**src/rtl/calc_pkg.sv**
```systemverilog
// Shared definitions for the calculator command issuer: op codes, word width,
// FSM state encoding and the push byte-count helper.
package calc_pkg;

    localparam int CALC_WORD = 32;

    localparam logic [2:0] ADD  = 3'd0;
    localparam logic [2:0] SUB  = 3'd1;
    localparam logic [2:0] MUL  = 3'd2;
    localparam logic [2:0] DIV  = 3'd3;
    localparam logic [2:0] MOD  = 3'd4;
    localparam logic [2:0] POP  = 3'd5;
    localparam logic [2:0] DUP  = 3'd6;
    localparam logic [2:0] SWAP = 3'd7;

    typedef enum logic [2:0] {
        IDLE,
        ISSUE,
        WAIT,
        CHECK,
        DONE
    } calc_state_t;

    // Fewest bytes whose upper zeros can be dropped; negatives always need 4.
    function automatic logic [2:0] byte_count(input logic [CALC_WORD-1:0] v);
        if (v[31:8] == 24'h0)
            return 3'd1;
        else if (v[31:16] == 16'h0)
            return 3'd2;
        else if (v[31:24] == 8'h0)
            return 3'd3;
        else
            return 3'd4;
    endfunction

endpackage

```
**src/rtl/calc_command_issuer.sv**
```systemverilog
// Turns push/op requests into paced one-cycle calculator command strobes,
// checking the calculator error bit after every command.
module calc_command_issuer
    import calc_pkg::*;
#(
    parameter int CMD_GAP = 48
) (
    input  logic                 clk,
    input  logic                 reset,
    input  logic                 req_valid,
    output logic                 req_ready,
    input  logic                 req_is_push,
    input  logic [CALC_WORD-1:0] req_value,
    input  logic [2:0]           req_op,
    output logic                 push_num,
    output logic                 shift_and_push,
    output logic                 do_other_op,
    output logic [7:0]           input_number,
    output logic [2:0]           other_op_code,
    input  logic                 calc_error_bit,
    input  logic [CALC_WORD-1:0] calc_out_num,
    output logic                 busy,
    output logic                 done,
    output logic                 resp_error,
    output logic [CALC_WORD-1:0] resp_out_num
);

    calc_state_t          state_reg, state_next;
    logic                 is_push_reg;
    logic                 first_reg;
    logic [CALC_WORD-1:0] shift_reg;
    logic [2:0]           op_reg;
    logic [1:0]           rem_reg;
    logic [7:0]           gap_cnt_reg;
    logic                 err_reg;
    logic                 resp_error_reg;
    logic [CALC_WORD-1:0] resp_out_num_reg;

    logic                 accept;
    logic                 last_cmd;
    logic [2:0]           req_bytes;
    logic [CALC_WORD-1:0] req_aligned;

    assign accept   = req_valid & req_ready;
    assign last_cmd = calc_error_bit | (rem_reg == 2'd0);

    // Left-align the significant bytes so the next byte is always [31:24].
    always_comb begin
        req_bytes   = byte_count(req_value);
        req_aligned = req_value;
        case (req_bytes)
            3'd1:    req_aligned = {req_value[7:0], 24'h0};
            3'd2:    req_aligned = {req_value[15:0], 16'h0};
            3'd3:    req_aligned = {req_value[23:0], 8'h0};
            default: req_aligned = req_value;
        endcase
    end

    always_ff @(posedge clk) begin
        if (reset)
            state_reg <= IDLE;
        else
            state_reg <= state_next;
    end

    always_comb begin
        state_next     = state_reg;
        push_num       = 1'b0;
        shift_and_push = 1'b0;
        do_other_op    = 1'b0;
        done           = 1'b0;
        busy           = (state_reg != IDLE);
        req_ready      = (state_reg == IDLE) & ~reset;
        case (state_reg)
            IDLE: begin
                if (req_valid && req_ready)
                    state_next = ISSUE;
            end
            ISSUE: begin
                push_num       = is_push_reg & first_reg;
                shift_and_push = is_push_reg & ~first_reg;
                do_other_op    = ~is_push_reg;
                state_next     = WAIT;
            end
            WAIT: begin
                if (gap_cnt_reg == 8'd0)
                    state_next = CHECK;
            end
            CHECK: begin
                state_next = last_cmd ? DONE : ISSUE;
            end
            DONE: begin
                done       = 1'b1;
                state_next = IDLE;
            end
            default: state_next = IDLE;
        endcase
        // Registers only clear at the edge, so mask outputs for the whole reset cycle.
        if (reset) begin
            push_num       = 1'b0;
            shift_and_push = 1'b0;
            do_other_op    = 1'b0;
            done           = 1'b0;
            busy           = 1'b0;
        end
    end

    always_ff @(posedge clk) begin
        if (reset) begin
            is_push_reg      <= 1'b0;
            first_reg        <= 1'b0;
            shift_reg        <= '0;
            op_reg           <= 3'd0;
            rem_reg          <= 2'd0;
            gap_cnt_reg      <= 8'd0;
            err_reg          <= 1'b0;
            resp_error_reg   <= 1'b0;
            resp_out_num_reg <= '0;
        end else begin
            case (state_reg)
                IDLE: begin
                    if (accept) begin
                        is_push_reg <= req_is_push;
                        first_reg   <= 1'b1;
                        shift_reg   <= req_is_push ? req_aligned : '0;
                        op_reg      <= req_is_push ? 3'd0 : req_op;
                        rem_reg     <= req_is_push ? 2'(req_bytes - 3'd1) : 2'd0;
                    end
                end
                ISSUE: begin
                    first_reg   <= 1'b0;
                    gap_cnt_reg <= 8'(CMD_GAP - 1);
                end
                WAIT: begin
                    if (gap_cnt_reg != 8'd0)
                        gap_cnt_reg <= gap_cnt_reg - 8'd1;
                end
                CHECK: begin
                    err_reg <= calc_error_bit;
                    if (!last_cmd) begin
                        shift_reg <= {shift_reg[23:0], 8'h0};
                        rem_reg   <= rem_reg - 2'd1;
                    end
                end
                DONE: begin
                    resp_error_reg   <= err_reg;
                    resp_out_num_reg <= calc_out_num;
                end
                default: ;
            endcase
        end
    end

    assign input_number  = reset ? 8'h00 : shift_reg[31:24];
    assign other_op_code = reset ? 3'd0  : op_reg;
    assign resp_error    = reset ? 1'b0  : resp_error_reg;
    assign resp_out_num  = reset ? '0    : resp_out_num_reg;

endmodule

```
**config.mk**
```make
export PLATFORM = ihp-sg13g2
export DESIGN_NAME = calc_command_issuer
export DESIGN_NICKNAME = d
export VERILOG_FILES = /design/src/rtl/calc_pkg.sv /design/src/rtl/calc_command_issuer.sv
export SDC_FILE = /design/constraint.sdc
export NUM_CORES = 1
export LEC_CHECK = 0
export ABC_CLOCK_PERIOD_IN_PS = 3400
export BUFFER_PORTS_ARGS = -buffer_cell sg13g2_buf_2
export CORE_UTILIZATION = 60
export CTS_BUF_LIST = sg13g2_buf_4
export DETAILED_ROUTE_END_ITERATION = 8
export PLACE_DENSITY = 0.94
export RECOVER_POWER = 25
export SYNTH_ARGS = -nofsm -noshare
export SYNTH_HDL_FRONTEND = slang
export SYNTH_SLANG_ARGS = --single-unit
```
**constraint.sdc**
```tcl
create_clock -name clk -period 3.4 [get_ports clk]
set_input_delay 0.34 -clock clk [delete_from_list [all_inputs] [get_ports clk]]
set_output_delay 0.34 -clock clk [all_outputs]
set_load 0.1 [all_outputs]
```
==> impl_metrics.ini, run 1 <==
[outcome]
status = finished with violations
violations = fanout limit

[worst_setup_path]
critical_path.top_delay_family = simple AND/OR/NAND/NOR gates
crit_chain = buf_1 > nor3_1 > nand2_1 > inv_1 > buf_2
timing.critical_path.to_type = primary output
worst_path_required_ps = 3060
rr_startpoint = state_reg[1]
cpPeakStageDelay_ps = 370
worst-setup-path-type = flop to primary output
worst-path-buf-inv = 3
timing.critical_path.arrival_ps = 1630
worstSetupStartpoint = state_reg[1]
path_max_fanout = 7
cell_at_the_slowest_stage_of_the_critical_path = sg13g2_nor3_1
type_of_element_launching_the_critical_path = flop

[floorplan]
fp-row-count = 30
tap_cells = 0
starting_density_of_the_core = 0.621
top_level_ports = 122
floorplan.die_area_sq_um = 23000
core_area_sq_um = 13200
fp.dieH_um = 152
die-width_um = 152

[logic_synthesis]
synth.distinct_cells = 30
yosysWarningCount = 1
syn_area_sq_um = 8180
dominantRegCellSynth = sg13g2_dfrbpq_1
synth_top_area_share = 0.503
syn-mean-instance-area_sq_um = 15.6
syn_inst = 525
synth.largest_area_cell = sg13g2_dfrbpq_1
synth_area_leaders = sg13g2_dfrbpq_1 50%, sg13g2_a22oi_1 7.0%, sg13g2_inv_1 5.7%, sg13g2_nand2_1 5.2%, sg13g2_a221oi_1 5.1%
ys_seq_area_frac = 0.503
synth_seq_cells = 84

[timing]
hold_viol_final = 0
finClkSkew_ps = 10.6
pins_over_their_fanout_limit = 1
setup_tns_ps = 0
post-route-period-util = 0.578
worst_hold_slack_ps = 212
maxClockFrequency_mhz = 509
timing.max_slew.rel_slack = 0.821
worst_slew_pin_slew_ps = 448
rsz0062_at_grt = false
maxSlewViolCount = 0
finalWorstPathRequiredPeriod_ps = 1970
finalSetupViolCount = 0

[global_routing]
antenna_found_initial = 0
grt_pass1_wl_um = 29700
globalRouteTotalUtil = 0.112
grt_overflow_total = 0
grt_pass1_vias = 4513
largest_net_degree_at_the_start_of_global_routing = 17

[clock_network]
number_of_buffers_created_by_cts = 17
cts_tree = done
clkSlewWorstSetupHoldPaths_ps = 50
deepest_clock_path_buffer_count = 2
insertion_delay_ps = 300
cts_setup_buffers = 0
ctsResizeCount = 0
cts.htree.levels = 4
ctsRootBufferMaster = sg13g2_buf_4
cts_hold_buffers = 0
cts.sinks = 84

[flow_run]
maxCapViolCount = 0

[route]
remaining_design_rule_violation_count = 0
post_drt_wl_per_cell_um = 25.1
drt_pass1_iterations = 5
post_drt_via_cell_ratio = 6.02
num_vias = 4578
drt.antenna.violating_nets = 0
drt-initial-drc-count = 328
wirelength_um = 19100

[place]
gpl.final_weighted_congestion = 0.595
hpwlAfterDp_um = 15100
buffer_ports.inserted = 121

[power_and_ir_drop]
leakage_nw = 256
powerDensity_nw_per_um2 = 210
irDropWorstVdd_v = 0.00258

[layout]
antennaDiodeCount = 0
area_delta_synth_final_pct = 22.1
num-nets-final = 823
final_layout_size_suffix_gt1_frac = 0.173

[hold_path]
min-delay-start = reset
min_path_type = primary input to flop
metrics by stage:
step           total power, W  utilization  area [sq um]  std cells  setup slack (ps)
5_1_grt               0.00217        0.758          9990        761              1280
4_1_cts               0.00210        0.761         10000        761              1400
3_5_place_dp          0.00168        0.737          9710        732              1610
6_report              0.00209        0.758          9990        761              1430
2_1_floorplan         0.00161            -          8790        608              1250
3_3_place_gp          0.00167        0.737          9710        732              1700
path summary, 6_finish.rpt:
check	depth (start not counted)	to	slack, ps
hold / removal	2	state_reg[1]	210
hold reg to reg	2	resp_error_reg	300
setup / recovery	5	done	1430
setup reg to reg	7	rem_reg[0]	1640
kinds of logic after synthesis:
kind of cell,synth area share
buffers and inverters,0.117
AO/OA/AOI/OAI,0.212
other,0.000887
AND/OR/NAND/NOR,0.167
flip-flops,0.503
cells in the final DEF (no fill, tap or decap):
cell	netlist	layout
sg13g2_buf_2	3	108
sg13g2_inv_1	86	98
sg13g2_dfrbpq_1	84	84
sg13g2_tiehi	1	84
sg13g2_nand2_1	59	59
sg13g2_buf_1	25	57
sg13g2_a22oi_1	53	53
sg13g2_a21oi_1	38	38
sg13g2_o21ai_1	32	32
sg13g2_a221oi_1	29	29
sg13g2_nor2_1	17	17
sg13g2_buf_4	5	17
sg13g2_nor2b_1	16	16
sg13g2_nand3_1	16	16
sg13g2_nor3_1	9	9
sg13g2_and2_1	8	8
sg13g2_a21o_1	8	8
sg13g2_nor4_1	6	7
sg13g2_nor4_2	5	4
sg13g2_or2_1	4	4
sg13g2_nand4_1	3	3
sg13g2_or3_1	3	3
sg13g2_and4_1	2	2
sg13g2_nand3b_1	1	1
sg13g2_nor2_2	1	1
sg13g2_nand2_2	1	1
sg13g2_nand2b_1	1	1
sg13g2_nor3_2	1	1
power by group:
part           switching [W]  total (W)  internal, W
Combinational       0.000167   0.000243    0.0000753
Sequential         0.0000219    0.00142      0.00140
Clock               0.000234   0.000428     0.000193
Total               0.000424    0.00209      0.00167
synthesized netlist by cell type (all sizes together), types with 10 or more instances:
cell,count
inv,86
nor3,10
o21ai,32
nor2,18
nor4,11
a221oi,29
nor2b,16
a22oi,53
buf,41
nand2,60
dfrbpq,84
a21oi,38
nand3,16
routing by layer:
layer | global-route usage | vias to the layer above | wire length, um
Metal1 | - | 2253 | -
Metal2 | 0.295 | 2094 | 9570
Metal3 | 0.162 | 229 | 8120
Metal4 | 0.00727 | 2 | 1370
Metal5 | 0 | - | 10
area by class of cell:
| cell class | count | area [sq um] |
|---|---|---|
| Fill cell | 578 | 3180 |
| Tie cell | 84 | 610 |
| Multi-Input combinational cell | 313 | 3090 |
| Timing Repair Buffer | 165 | 1390 |
| Clock inverter | 12 | 65.3 |
| Inverter | 86 | 468 |
| Sequential cell | 84 | 4120 |
| Clock buffer | 17 | 247 |
(Power assumes the default switching activity.)
==> inputs of run 2 (changes only) <==
Settings changed: ABC_AREA from default to 1, ABC_CLOCK_PERIOD_IN_PS 3400 to 1940, CORE_UTILIZATION 60 to 56, PLACE_DENSITY 0.94 to 0.88.
Clock period 3.4 ns to 1.94 ns, I/O delays scaled along.
==> run 2 against run 1 <==
Against the previous run: the run still ends with fanout limit unresolved; critical endpoint is now shift_reg[11]; flip-flop and latch count did not move; die area is 9.1% higher; area after synthesis is 4.4% higher; hold slack got worse by 130 ps; setup slack worse by 1100 ps; power increased by 120%; first-iteration DRC count grew 3.4%.
==> impl_metrics.ini, run 2 <==
[global_routing]
global_route.peak_usage_layer = Metal2
grt_overflow_total = 0
grt_pass1_vias = 4670
largest_net_degree_at_the_start_of_global_routing = 17
globalRouteTotalUtil = 0.0985
grt_util_metal2 = 0.249
grt_pass1_wl_um = 29100
grtUsagemetal4 = 0
antenna_found_initial = 0
global_route.usage.metal3 = 0.156

[power_and_ir_drop]
powerDensity_nw_per_um2 = 443
comb_power_share = 0.236
power.sequential.fraction = 0.607
leakage_nw = 326
internal-power_w = 0.00337
switching_power_as_a_share_of_total_power = 0.272
p_switching_w = 0.00126
clockPowerShare = 0.157
irDropWorstVdd_v = 0.0143

[clock_network]
ctsResizeCount = 0
number_of_buffers_created_by_cts = 17
clkSlewWorstSetupHoldPaths_ps = 50
insertion_delay_ps = 290
ctsRootBufferMaster = sg13g2_buf_4
cts_hold_buffers = 0
cts.htree.levels = 4
cts_tree = done
deepest_clock_path_buffer_count = 2
cts_setup_buffers = 0
cts.sinks = 84

[logic_synthesis]
synth_area_leaders = sg13g2_dfrbpq_1 48%, sg13g2_a21oi_1 7.0%, sg13g2_nand2_1 6.5%, sg13g2_inv_1 6.3%, sg13g2_a22oi_1 5.5%
synth.most_common_cell = sg13g2_inv_1
synth.largest_area_cell = sg13g2_dfrbpq_1
cell_types_with_the_highest_counts_after_synthesis = 99 x sg13g2_inv_1, 84 x sg13g2_dfrbpq_1, 76 x sg13g2_nand2_1
synth.distinct_cells = 28
syn_area_sq_um = 8540
synth_seq_cells = 84
dominantRegCellSynth = sg13g2_dfrbpq_1
ys_seq_area_frac = 0.482
syn_inst = 595
synth_top_area_share = 0.482
yosysWarningCount = 1
syn-mean-instance-area_sq_um = 14.4

[timing]
worst_hold_slack_ps = 78.1
setup_tns_ps = 0
hold_viol_final = 0
finClkSkew_ps = 8.15
rsz0062_at_grt = false
maxSlewViolCount = 0
maxClockFrequency_mhz = 610
post-route-period-util = 0.845
pins_over_their_fanout_limit = 1
finalWorstPathRequiredPeriod_ps = 1640
worst_slew_pin_slew_ps = 441
timing.max_slew.rel_slack = 0.824
finalSetupViolCount = 0

[worst_setup_path]
path_max_fanout = 8
crit_chain = inv_2 > nor2_1 > nand2_2 > inv_4 > nand2_2 > nand2_2 > buf_1 > buf_1 > buf_1 > o21ai_1 > a21oi_1
worst_path_required_ps = 2090
cpPeakStageDelay_ps = 230
cell_at_the_slowest_stage_of_the_critical_path = sg13g2_dfrbpq_1
worst-setup-path-type = flop to flop
type_of_element_launching_the_critical_path = flop
timing.critical_path.to_type = flop
timing.critical_path.arrival_ps = 1790

[layout]
most_common_library_cell_in_the_layout_ignoring_fill_and_taps = sg13g2_inv_1
num-nets-final = 903
area_delta_synth_final_pct = 22.3
leading_cell_types_in_the_layout_fill_and_taps_excluded = 111 x sg13g2_inv_1, 104 x sg13g2_buf_2, 84 x sg13g2_dfrbpq_1, 84 x sg13g2_tiehi, 77 x sg13g2_nand2_1
antennaDiodeCount = 0
final_layout_size_suffix_gt1_frac = 0.193

[outcome]
status = finished with violations
violations = fanout limit

[route]
num_vias = 4734
post_drt_via_cell_ratio = 5.63
drt-initial-drc-count = 339
drt.antenna.violating_nets = 0
wirelength_um = 18400
drt_pass1_iterations = 5
remaining_design_rule_violation_count = 0
post_drt_wl_per_cell_um = 21.9

[hold_path]
min_path_type = primary input to flop

[floorplan]
fp-row-count = 32
starting_density_of_the_core = 0.575
fp.dieH_um = 159
top_level_ports = 122
tap_cells = 0
die-width_um = 159
core_area_sq_um = 14900
floorplan.die_area_sq_um = 25100

[place]
buffer_ports.inserted = 121
gpl.final_weighted_congestion = 0.575
hpwlAfterDp_um = 15100

[flow_run]
maxCapViolCount = 0
run 2: per-layer routing:
metal	vias to the layer above	wire, um	part of all wire
Metal1	2398	-	-
Metal5	-	3	0.00016
Metal3	202	8210	0.45
Metal4	2	1020	0.055
Metal2	2132	9150	0.50
run 2: final cells by class:
class                           count  area (sq um)
Fill cell                         744          4420
Sequential cell                    84          4120
Multi-Input combinational cell    368          3380
Timing Repair Buffer              171          1450
Tie cell                           84           610
Inverter                          105           586
Clock buffer                       17           247
Clock inverter                     12          65.3
run 2: through the flow:
| step | instance area [sq um] | setup WS, ps | total power [W] | cells | utilization |
|---|---|---|---|---|---|
| 2_1_floorplan | 9160 | 256 | 0.00369 | 678 | - |
| 3_3_place_gp | 10200 | 493 | 0.00387 | 812 | 0.685 |
| 3_5_place_dp | 10200 | 392 | 0.00392 | 812 | 0.685 |
| 4_1_cts | 10500 | 373 | 0.00465 | 841 | 0.706 |
| 5_1_grt | 10400 | 168 | 0.00483 | 841 | 0.703 |
| 6_report | 10400 | 301 | 0.00462 | 841 | 0.703 |
run 2: worst paths after layout:
check	startpoint	endpoint	slack, ps	depth (start not counted)
worst max register to register	state_reg[1]	shift_reg[11]	300	11
worst min-delay path	calc_out_num[25]	resp_out_num_reg[25]	80	3
worst min register to register	gap_cnt_reg[7]	gap_cnt_reg[7]	280	2
worst max-delay path	state_reg[1]	shift_reg[11]	300	11
run 2: kinds of logic after synthesis:
logic type,Yosys count,share of synthesized area
simple gates,195,0.195
compound gates,170,0.196
buf+inv,142,0.121
flops,84,0.482
xor+xnor,3,0.00510
other cells,1,0.000850
run 2: worst max-delay path, delay by kind of cell (launching register included):
family / cells / cell delay (ps)
AOI/OAI and AO/OA: 2 / 190
and+or+nand+nor: 4 / 460
buffers and inverters: 5 / 650
DFF: 1 / 230
run 2: power by group through the flow:
stage / clock network, W / logic, W / registers [W]
floorplan: 0 / 0.000887 / 0.00280
global placement: 0 / 0.00105 / 0.00283
detailed placement: 0 / 0.00109 / 0.00284
CTS: 0.000746 / 0.00109 / 0.00281
global route: 0.000818 / 0.00120 / 0.00282
finish: 0.000727 / 0.00109 / 0.00281
